<file path="src/rtl/input_conditioner_pkg.sv">
// rtl/input_conditioner_pkg.sv - shared key FSM state type and default timing constants
package input_conditioner_pkg;

   typedef enum logic [1:0] {
      KEY_IDLE,
      KEY_PRESS_DEB,
      KEY_HELD,
      KEY_RELEASE_DEB
   } key_state_t;

   localparam int DEFAULT_DEBOUNCE_CYCLES      = 500000;
   localparam int DEFAULT_REPEAT_DELAY_CYCLES  = 25000000;
   localparam int DEFAULT_REPEAT_PERIOD_CYCLES = 5000000;

   function automatic int max3(input int a, input int b, input int c);
      int m;
      m = (a > b) ? a : b;
      return (m > c) ? m : c;
   endfunction

   function automatic int count_width(input int n);
      return (n < 2) ? 1 : $clog2(n);
   endfunction

endpackage

</file>
<file path="src/rtl/input_conditioner_synchronizer.sv">
// rtl/input_conditioner_synchronizer.sv - two-flop synchronizer with async reset to a chosen value
module input_conditioner_synchronizer #(
   parameter logic RESET_VALUE = 1'b0
) (
   input  logic clock,
   input  logic reset_n,
   input  logic d,
   output logic q
);

   logic meta;

   always_ff @(posedge clock or negedge reset_n) begin
      if (!reset_n) begin
         meta <= RESET_VALUE;
         q    <= RESET_VALUE;
      end else begin
         meta <= d;
         q    <= meta;
      end
   end

endmodule

</file>
<file path="src/rtl/input_conditioner.sv">
// rtl/input_conditioner.sv - reset/switch synchronization and debounced key step pulse
// Optional auto-repeat while held: INPUT_CONDITIONER_AUTO_REPEAT_EN
module input_conditioner
   import input_conditioner_pkg::*;
#(
   parameter int DEBOUNCE_CYCLES      = DEFAULT_DEBOUNCE_CYCLES,
   parameter int REPEAT_DELAY_CYCLES  = DEFAULT_REPEAT_DELAY_CYCLES,
   parameter int REPEAT_PERIOD_CYCLES = DEFAULT_REPEAT_PERIOD_CYCLES
) (
   input  logic clock,
   input  logic reset_n,
   input  logic key_n,
   input  logic switch_in,
   output logic reset_s2_n,
   output logic key_pressed,
   output logic manual_clock_enabled
);

`ifdef INPUT_CONDITIONER_AUTO_REPEAT_EN
   localparam bit AUTO_REPEAT = 1'b1;
`else
   localparam bit AUTO_REPEAT = 1'b0;
`endif

   // One counter serves debounce and, when enabled, repeat timing in HELD.
   localparam int CNT_RANGE = AUTO_REPEAT
      ? max3(DEBOUNCE_CYCLES, REPEAT_DELAY_CYCLES, REPEAT_PERIOD_CYCLES)
      : DEBOUNCE_CYCLES;
   localparam int CNT_W = count_width(CNT_RANGE);

   typedef logic [CNT_W-1:0] cnt_t;

   localparam cnt_t DEB_LAST = cnt_t'(DEBOUNCE_CYCLES - 1);
   localparam cnt_t CNT_MAX  = '1;

   logic       key_n_s;
   logic       key_down;
   key_state_t state;
   cnt_t       cnt;

   input_conditioner_synchronizer #(.RESET_VALUE(1'b0)) u_reset_sync (
      .clock   (clock),
      .reset_n (reset_n),
      .d       (1'b1),
      .q       (reset_s2_n)
   );

   input_conditioner_synchronizer #(.RESET_VALUE(1'b1)) u_key_sync (
      .clock   (clock),
      .reset_n (reset_n),
      .d       (key_n),
      .q       (key_n_s)
   );

   input_conditioner_synchronizer #(.RESET_VALUE(1'b0)) u_switch_sync (
      .clock   (clock),
      .reset_n (reset_n),
      .d       (switch_in),
      .q       (manual_clock_enabled)
   );

   assign key_down = ~key_n_s;

`ifdef INPUT_CONDITIONER_AUTO_REPEAT_EN
   localparam cnt_t REP_DELAY_LAST  = cnt_t'(REPEAT_DELAY_CYCLES - 1);
   localparam cnt_t REP_PERIOD_LAST = cnt_t'(REPEAT_PERIOD_CYCLES - 1);

   // Repeat only after a real accepted press, never after a press held through reset.
   logic rep_armed;
   logic rep_started;
`endif

   always_ff @(posedge clock or negedge reset_n) begin
      if (!reset_n) begin
         state       <= KEY_HELD;
         cnt         <= '0;
         key_pressed <= 1'b0;
`ifdef INPUT_CONDITIONER_AUTO_REPEAT_EN
         rep_armed   <= 1'b0;
         rep_started <= 1'b0;
`endif
      end else begin
         key_pressed <= 1'b0;
         unique case (state)
            KEY_IDLE: begin
               if (key_down) begin
                  state <= KEY_PRESS_DEB;
                  cnt   <= '0;
               end
            end
            KEY_PRESS_DEB: begin
               if (!key_down) begin
                  state <= KEY_IDLE;
               end else if (cnt == DEB_LAST) begin
                  state       <= KEY_HELD;
                  cnt         <= '0;
                  key_pressed <= 1'b1;
`ifdef INPUT_CONDITIONER_AUTO_REPEAT_EN
                  rep_armed   <= 1'b1;
                  rep_started <= 1'b0;
`endif
               end else if (cnt != CNT_MAX) begin
                  cnt <= cnt + 1'b1;
               end
            end
            KEY_HELD: begin
               if (!key_down) begin
                  state <= KEY_RELEASE_DEB;
                  cnt   <= '0;
`ifdef INPUT_CONDITIONER_AUTO_REPEAT_EN
                  rep_armed <= 1'b0;
               end else if (rep_armed) begin
                  if (cnt == (rep_started ? REP_PERIOD_LAST : REP_DELAY_LAST)) begin
                     key_pressed <= 1'b1;
                     rep_started <= 1'b1;
                     cnt         <= '0;
                  end else if (cnt != CNT_MAX) begin
                     cnt <= cnt + 1'b1;
                  end
`endif
               end
            end
            KEY_RELEASE_DEB: begin
               if (key_down) begin
                  state <= KEY_HELD;
                  cnt   <= '0;
               end else if (cnt == DEB_LAST) begin
                  state <= KEY_IDLE;
                  cnt   <= '0;
               end else if (cnt != CNT_MAX) begin
                  cnt <= cnt + 1'b1;
               end
            end
            default: begin
               state <= KEY_IDLE;
               cnt   <= '0;
            end
         endcase
      end
   end

endmodule

</file>
<file path="config.mk">
export PLATFORM = ihp-sg13g2
export DESIGN_NAME = input_conditioner
export DESIGN_NICKNAME = d
export VERILOG_FILES = /design/src/rtl/input_conditioner_pkg.sv /design/src/rtl/input_conditioner_synchronizer.sv /design/src/rtl/input_conditioner.sv
export SDC_FILE = /design/constraint.sdc
export NUM_CORES = 1
export LEC_CHECK = 0
export BUFFER_PORTS_ARGS = -buffer_cell sg13g2_buf_2
export CORE_MARGIN = 18
export CORE_UTILIZATION = 54
export DETAILED_ROUTE_END_ITERATION = 10
export PLACE_DENSITY_LB_ADDON = 0.2
export SYNTH_ARGS = -nofsm -noshare
export SYNTH_HDL_FRONTEND = slang
export SYNTH_HIERARCHICAL = 1
export SYNTH_SLANG_ARGS = --single-unit
</file>
<file path="constraint.sdc">
create_clock -name clock -period 1.1 [get_ports clock]
set_input_delay 0.33 -clock clock [delete_from_list [all_inputs] [get_ports clock]]
set_output_delay 0.33 -clock clock [all_outputs]
set_load 0.02 [all_outputs]
</file>
==> summary.md, run 1 <==
| Metric | Value |
|---|---|
| DRT Wirelength | `approximately 5.8 mm` |
| Arrival time at the worst endpoint | `1.31 ns` |
| WHS Path Cells | `0` |
| Htree depth | `2` |
| Failing checks | `setup timing` |
| Cell Area, Synth | `2829 um^2` |
| Clock Latency Late Sink | `0.19 ns` |
| Unique masters post-synth | `31` |
| Fin cells | `267` |
| P&R area growth vs syn | `30.15%` |
| Worst path required time | `1.18 ns` |
| Min-delay src | `u_switch_sync/meta$_DFF_PN0_` |
| R2R Setup Slk | `-0.13 ns` |
| Peak VDD IR | `between 4000 and 5000 uV` |
| Layout net count | `273` |
| Area of the die | `11750 um^2` |
| Place WS | `-0.1060 ns` |
| DR pass1 iterations | `4` |
| Share of cells above drive strength 1 | `25.09%` |
| F_max | `813.1 MHz` |
| Fin crit share | `111.8%` |
| Final Instance Area | `around 3700 um^2` |
| Logic pwr share | `around 4.7%` |
| FF-to-FF Start | `cnt[3]$_DFFE_PN0P_` |
| PortBufs | `6` |
| Initial core utilization | `57.74%` |
| Switching Share | `13.88%` |
| Worst setup EP type | `flip-flop` |
| Status | `finished with violations` |
| Rel. slew slack | `89.52%` |
| Seq/Total Area, Yosys | `between 40% and 50%` |
| Worst Setup Start Kind | `flip-flop` |
| Most common cell after layout, fill and taps aside | `buf_1` |
| Post-synth net total | `between 150 and 200` |
| Critical path peak fanout | `3` |
| P_sw | `0.2548 mW` |
| Synth Register Bits | `28` |
| CTS tree | `done` |
| Pins Over Slew Limit | `0` |
| Mean routed wirelength per cell | `between 20 and 25 um` |
| Final WS setup | `-0.1299 ns` |
| Io pins | `7` |
| Pwr per Cell Area | `498.6 nW/um^2` |
| Final hold slack | `0.1990 ns` |
| Critical path, cell by cell | `and4_2, nand4_1, buf_2, buf_1, o21ai_1, nor3_1, or3_1` |
| Final ANT Viol Nets | `0` |
| Vias in the first global route | `1555` |
| Lkg Pwr | `98.16 nW` |
| Largest net degree at the start of global routing | `9` |
| Register share of total power | `between 70% and 80%` |
| Number of buffers created by CTS | `5` |
| Skew final | `0.003416 ns` |
| Slowest stage cell, crit path | `and4_2` |
| Placed Cells | `238` |
| Final Hold Vio Count | `0` |
| Commonest non-fill, non-tap cells in the layout | `buf_1, o21ai_1, buf_2` |
| GRT Resource Usage Total | `under 10%` |
| Vias | `approximately 1700` |
| Rows | `18` |
| Final TNS setup | `-1.714 ns` |
| Min Tclk post-route | `1.230 ns` |
| YS warnings | `6` |
| # DRC | `0` |
| Die X | `108.4 um` |
| WS Path Type | `reg -> reg` |
| GP Congestion | `~0.47` |
| Hold/Removal Path Class | `reg -> reg` |
| CTS Root Buffer Type | `buf_4` |
| Gate Count Post-Synth | `180` |
| Unrepaired setup endpoints after global routing | `true` |
| Clock Pin Slew Worst Setup and Hold Paths | `0.05 ns` |
| Cells on worst reg2reg path | `7` |
| Pint | `about 1.6 mW` |
| Total of max-cap violations | `0` |
| Tap cells | `0` |
| CP max stage delay | `0.21 ns` |
| Max-fanout violation count | `0` |
| Diodes inserted | `0` |
| Clock network power share | `19.6%` |
| Hold Crit Endpoint | `u_switch_sync/q$_DFF_PN0_` |
| Largest buffer count on any clock path | `2` |
| Least-Margin Pin Slew | `0.2628 ns` |
| Antenna violations before repair | `0` |
| Final setup fails | `20` |
| Reg2reg end | `cnt[13]$_DFFE_PN0P_` |
| Core area | `~4900 um^2` |
| Post-detail-place hpwl | `3.956 mm` |
| First-pass GRT wire length | `9.072 mm` |
| Die Y | `about 110 um` |
| DR vias/cell | `6.363` |
| Total gr overflow | `0` |
| Clk sinks | `28` |
| Avg Inst Size Synth | `~16 um^2` |
| DP Area | `about 3300 um^2` |
| Detailed Route Iter0 Violations | `191` |
==> sequential cells by signal (all words and copies together), names as in the netlist <==
register            flops
u_key_sync/meta         1
u_reset_sync/meta       1
state                   2
key_pressed             1
u_key_sync/q            1
u_switch_sync/meta      1
cnt                    19
u_switch_sync/q         1
u_reset_sync/q          1
==> power groups by stage <==
stage,clock [mW],combinational [mW],sequential (mW)
after global placement,0,0.0810,1.40
after global routing,0.404,0.0953,1.39
after floorplan,0,0.0447,1.41
after CTS,0.377,0.0847,1.39
after detailed placement,0,0.0838,1.41
final,0.360,0.0859,1.39
==> worst max path at each step <==
stage                              startpoint                    to  slack, ns
after floorplan            cnt[0]$_DFFE_PN0P_   cnt[13]$_DFFE_PN0P_      -0.14
after CTS                  cnt[0]$_DFFE_PN0P_    cnt[4]$_DFFE_PN0P_      -0.05
after global placement    cnt[12]$_DFFE_PN0P_  state[1]$_DFFE_PN1P_      -0.08
after global routing       cnt[0]$_DFFE_PN0P_   cnt[15]$_DFFE_PN0P_      -0.21
after detailed placement   cnt[3]$_DFFE_PN0P_   cnt[17]$_DFFE_PN0P_      -0.11
final                      cnt[3]$_DFFE_PN0P_   cnt[13]$_DFFE_PN0P_      -0.13
==> kinds of logic after synthesis <==
| kind of cell | share of synthesized area [%] |
|---|---|
| other | 0.2566 |
| and+or+nand+nor | 26.62 |
| xor gates and xnor gates | 0.5132 |
| buffers and inverters | 6.671 |
| DFF | 48.49 |
| muxes | 0.6415 |
| AOI/OAI and AO/OA | 16.80 |
==> critical path: cells and delay by family (launching register included) <==
| family | cells | cell delay, ns |
|---|---|---|
| simple gates | 4 | 0.59 |
| buf+inv | 2 | 0.23 |
| flops | 1 | 0.20 |
| compound gates | 1 | 0.11 |
==> metrics by stage <==
step                      util [%]  total power [mW]
final                        75.15             1.836
after CTS                    71.56             1.851
after floorplan                  -             1.453
after global placement       66.41             1.486
after global routing         75.15             1.889
after detailed placement     66.41             1.489
==> metal layers <==
layer / vias up / track usage (%) / routed length (um)
Metal5: - / 0 / 0
Metal4: 0 / 0.5233 / 572
Metal3: 105 / 9.371 / 2299
Metal2: 754 / 18.24 / 2930
Metal1: 840 / - / -
==> cells in the mapped netlist <==
master | count | share of area, %
and3_1 | 4 | 1.8
nor2b_1 | 2 | 0.64
or4_1 | 3 | 1.5
nand4_1 | 8 | 3.1
and2_1 | 5 | 1.6
or2_1 | 1 | 0.32
nand3_1 | 8 | 2.6
tiehi | 1 | 0.26
buf_8 | 2 | 1.7
a21o_1 | 3 | 1.3
mux2_1 | 1 | 0.64
a21oi_1 | 16 | 5.1
a221oi_1 | 3 | 1.5
nand2b_1 | 5 | 1.6
a22oi_1 | 2 | 0.77
and4_1 | 1 | 0.51
nor4_1 | 4 | 1.5
buf_1 | 6 | 1.5
inv_2 | 2 | 0.51
xor2_1 | 1 | 0.51
or3_1 | 4 | 1.8
inv_1 | 12 | 2.3
dfrbpq_1 | 28 | 48
nor2_1 | 5 | 1.3
o21ai_1 | 25 | 8.0
nor3_1 | 8 | 2.6
or3_2 | 1 | 0.51
nor3_2 | 1 | 0.58
nand3b_1 | 3 | 1.3
buf_2 | 2 | 0.64
nand2_1 | 13 | 3.3
==> final cells by class <==
cell class	instances	area (um^2)
Fill cell	215	1217
Timing Repair Buffer	92	756.6
Clock buffer	5	72.58
Sequential cell	28	1392
Inverter	14	79.83
Tie cell	1	7.258
Multi-Input combinational cell	127	1374
==> repair_timing <==
| action | CTS | global route |
|---|---|---|
| setup buffers | 12 | 12 |
| pin swaps | 12 | 20 |
| cloned | 0 | 0 |
| hold endpoints to repair | 0 | 0 |
| gates resized for setup | 25 | 16 |
| setup endpoints to repair | 22 | 22 |
| hold buffers | 0 | 0 |
Power figures use the tool's default switching activity.
==> run 2: changes to the inputs <==
SYNTH_HIERARCHICAL = not set   (was 1)
==> run 2 against run 1 <==
The run still ends with setup timing unresolved; maximum frequency grew 7.5%; non-clock buffer count down 22; total power is 3.4% higher; critical path type unchanged; die area is 2.0% lower; first-iteration DRC count fell by 28%; critical endpoint is now cnt[15]$_DFFE_PN0P_; cell area shrank 5.5%; combinational power increased by 13%.
==> summary.md, run 2 <==
| Metric | Value |
|---|---|
| Clock Latency Late Sink | `0.19 ns` |
| Share of cells above drive strength 1 | `27.94%` |
| Min Tclk post-route | `1.144 ns` |
| Die Y | `107.3 um` |
| Worst setup EP type | `flip-flop` |
| DP Area | `a little over 3000 um^2` |
| Worst path required time | `between 1 and 1.5 ns` |
| PortBufs | `6` |
| Skew final | `0.004573 ns` |
| XOR/XNOR Fraction of Synth Area | `0.5288%` |
| DRT Wirelength | `5.451 mm` |
| DR pass1 iterations | `4` |
| Unrepaired setup endpoints after global routing | `true` |
| Post-synth net total | `180` |
| F_max | `874.1 MHz` |
| Avg Inst Size Synth | `around 16 um^2` |
| Regs by FF count | `cnt x19, state x2` |
| Commonest non-fill, non-tap cells in the layout | `buf_1, o21ai_1, buf_2` |
| Critical path, cell by cell | `and4_2, buf_4, nand3_1, nor3_2, nand2b_1, a21oi_2` |
| Rel. slew slack | `91.66%` |
| # DRC | `0` |
| Final Instance Area | `3480 um^2` |
| Max-fanout violation count | `0` |
| Arrival time at the worst endpoint | `1.22 ns` |
| Post-synth top cells | `o21ai_1, dfrbpq_1, a21oi_1` |
| Die X | `107.3 um` |
| GP Congestion | `0.4700` |
| Peak VDD IR | `3655 uV` |
| Largest buffer count on any clock path | `2` |
| GRT Resource Usage Total | `6.691%` |
| Htree depth | `2` |
| DR vias/cell | `6.421` |
| CTS Hold Bufs | `0` |
| Status | `finished with violations` |
| P_sw | `0.2777 mW` |
| CP max stage delay | `0.22 ns` |
| Slowest stage cell, crit path | `and4_2` |
| Switching Share | `14.63%` |
| Synth Flop Type | `dfrbpq_1` |
| Compound-Gate Fraction of Synth Area | `18.57%` |
| CTS Root Buffer Type | `buf_4` |
| Max reg flops | `19` |
| Vias in the first global route | `1555` |
| Final WS setup | `-0.04402 ns` |
| CTS tree | `done` |
| Pins Over Slew Limit | `0` |
| Detailed Route Iter0 Violations | `138` |
| Unique masters post-synth | `26` |
| Largest Register | `cnt` |
| Clock Pin Slew Worst Setup and Hold Paths | `0.05 ns` |
| Gate Count Post-Synth | `176` |
| Io pins | `7` |
| Final Hold Vio Count | `0` |
| Main combinational cell family by area after synthesis | `simple AND/OR/NAND/NOR gates` |
| Mean routed wirelength per cell | `22.07 um` |
| Worst Setup Start Kind | `flip-flop` |
| Synth Register Bits | `28` |
| Hold/Removal Path Class | `reg -> reg` |
| WS Path Type | `reg -> reg` |
| Rows | `18` |
| Core area | `around 4800 um^2` |
| Area of the die | `approximately 12000 um^2` |
| Overall power | `1.898 mW` |
| Logic pwr share | `around 5%` |
| Mux contribution to synthesized area | `0%` |
| Tap cells | `0` |
| Area leader, netlist | `dfrbpq_1` |
| Total of max-cap violations | `0` |
| Synth area leaders | `dfrbpq_1, o21ai_1, a21oi_1` |
| Layout net count | `between 200 and 300` |
| Register share of total power | `around three quarters` |
| Clock network power share | `21.6%` |
| P&R area growth vs syn | `26.77%` |
| Cell with the most instances after synthesis | `o21ai_1` |
| CP bufs+invs | `1` |
| Final setup fails | `17` |
| First-pass GRT wire length | `8.740 mm` |
| Total gr overflow | `0` |
| Final hold slack | `0.1955 ns` |
| Top delay family on crit path | `simple AND/OR/NAND/NOR gates` |
| Post-detail-place hpwl | `3.750 mm` |
| Largest net degree at the start of global routing | `9` |
| Clk sinks | `28` |
| Failing checks | `setup timing` |
| YS warnings | `1` |
| Diodes inserted | `0` |
| Pint | `1.620 mW` |
| Critical path peak fanout | `6` |
| Number of buffers created by CTS | `5` |
| Fin crit share | `104.0%` |
| Final ANT Viol Nets | `0` |
| Synth top area share | `49.97%` |
| Most common cell after layout, fill and taps aside | `buf_1` |
| Cell Area, Synth | `2745 um^2` |
| Antenna violations before repair | `0` |
| Least-Margin Pin Slew | `roughly 0.21 ns` |
| Pwr per Cell Area | `545.4 nW/um^2` |
| Post-synthesis simple-gate area fraction | `23.86%` |
| Seq/Total Area, Yosys | `49.97%` |
| Vias | `1586` |
| Initial core utilization | `56.79%` |
| Lkg Pwr | `105.4 nW` |
run 2: path summary, 6_finish.rpt:
| path | from | endpoint | slack (ns) | depth (start not counted) |
|---|---|---|---|---|
| max | cnt[1]$_DFFE_PN0P_ | cnt[15]$_DFFE_PN0P_ | -0.04 | 6 |
| min | u_key_sync.meta$_DFF_PN1_ | u_key_sync.q$_DFF_PN1_ | 0.20 | 0 |
| max reg2reg | cnt[1]$_DFFE_PN0P_ | cnt[15]$_DFFE_PN0P_ | -0.04 | 6 |
| min reg2reg | u_key_sync.meta$_DFF_PN1_ | u_key_sync.q$_DFF_PN1_ | 0.20 | 0 |
| max in group asynchronous | reset_n | cnt[5]$_DFFE_PN0P_ | 0.52 | 2 |
| min in group asynchronous | reset_n | cnt[12]$_DFFE_PN0P_ | 0.38 | 1 |
run 2: routing by layer:
| metal | up-vias | wire, um | global-route usage, % |
|---|---|---|---|
| Metal5 | - | 0 | 0 |
| Metal2 | 709 | 2757 | 17.50 |
| Metal3 | 100 | 2198 | 9.864 |
| Metal4 | 0 | 494 | 0.3833 |
| Metal1 | 777 | - | - |
run 2: stage by stage:
stage               worst slack [ns]   TNS, ns  cells  utilization, %
floorplan                   -0.04654   -0.4219    176               -
global placement            -0.02218  -0.08232    222           64.23
detailed placement          -0.05074   -0.3962    222           64.23
CTS                         -0.01639  -0.07249    240           68.84
global route                 -0.1510    -2.356    247           72.00
finish                      -0.04402   -0.3096    247           72.00
run 2: power by group through the flow:
| stage | logic (mW) | registers [mW] | clock network, mW |
|---|---|---|---|
| floorplan | 0.0343 | 1.41 | 0 |
| global placement | 0.0823 | 1.41 | 0 |
| detailed placement | 0.0866 | 1.41 | 0 |
| CTS | 0.0873 | 1.39 | 0.420 |
| global route | 0.108 | 1.39 | 0.454 |
| finish | 0.0974 | 1.39 | 0.411 |
run 2: layout make-up:
| cell class | count | area, um^2 |
|---|---|---|
| Clock buffer | 8 | 94.35 |
| Fill cell | 223 | 1354 |
| Inverter | 18 | 97.98 |
| Multi-Input combinational cell | 122 | 1274 |
| Sequential cell | 28 | 1392 |
| Tie cell | 1 | 7.258 |
| Timing Repair Buffer | 70 | 615.1 |
run 2: what timing repair did:
action,CTS,global route
setup endpoints to repair,20,22
resized for setup,13,19
setup buffers,10,7
pin swaps,12,19
run 2: kinds of logic (layout without fill, tap and decap cells):
logic type / Yosys count / count (layout)
AOI/OAI and AO/OA: 55 / 55
xor gates and xnor gates: 1 / 1
buffers and inverters: 25 / 96
DFF: 28 / 28
other: 1 / 1
and+or+nand+nor: 66 / 66
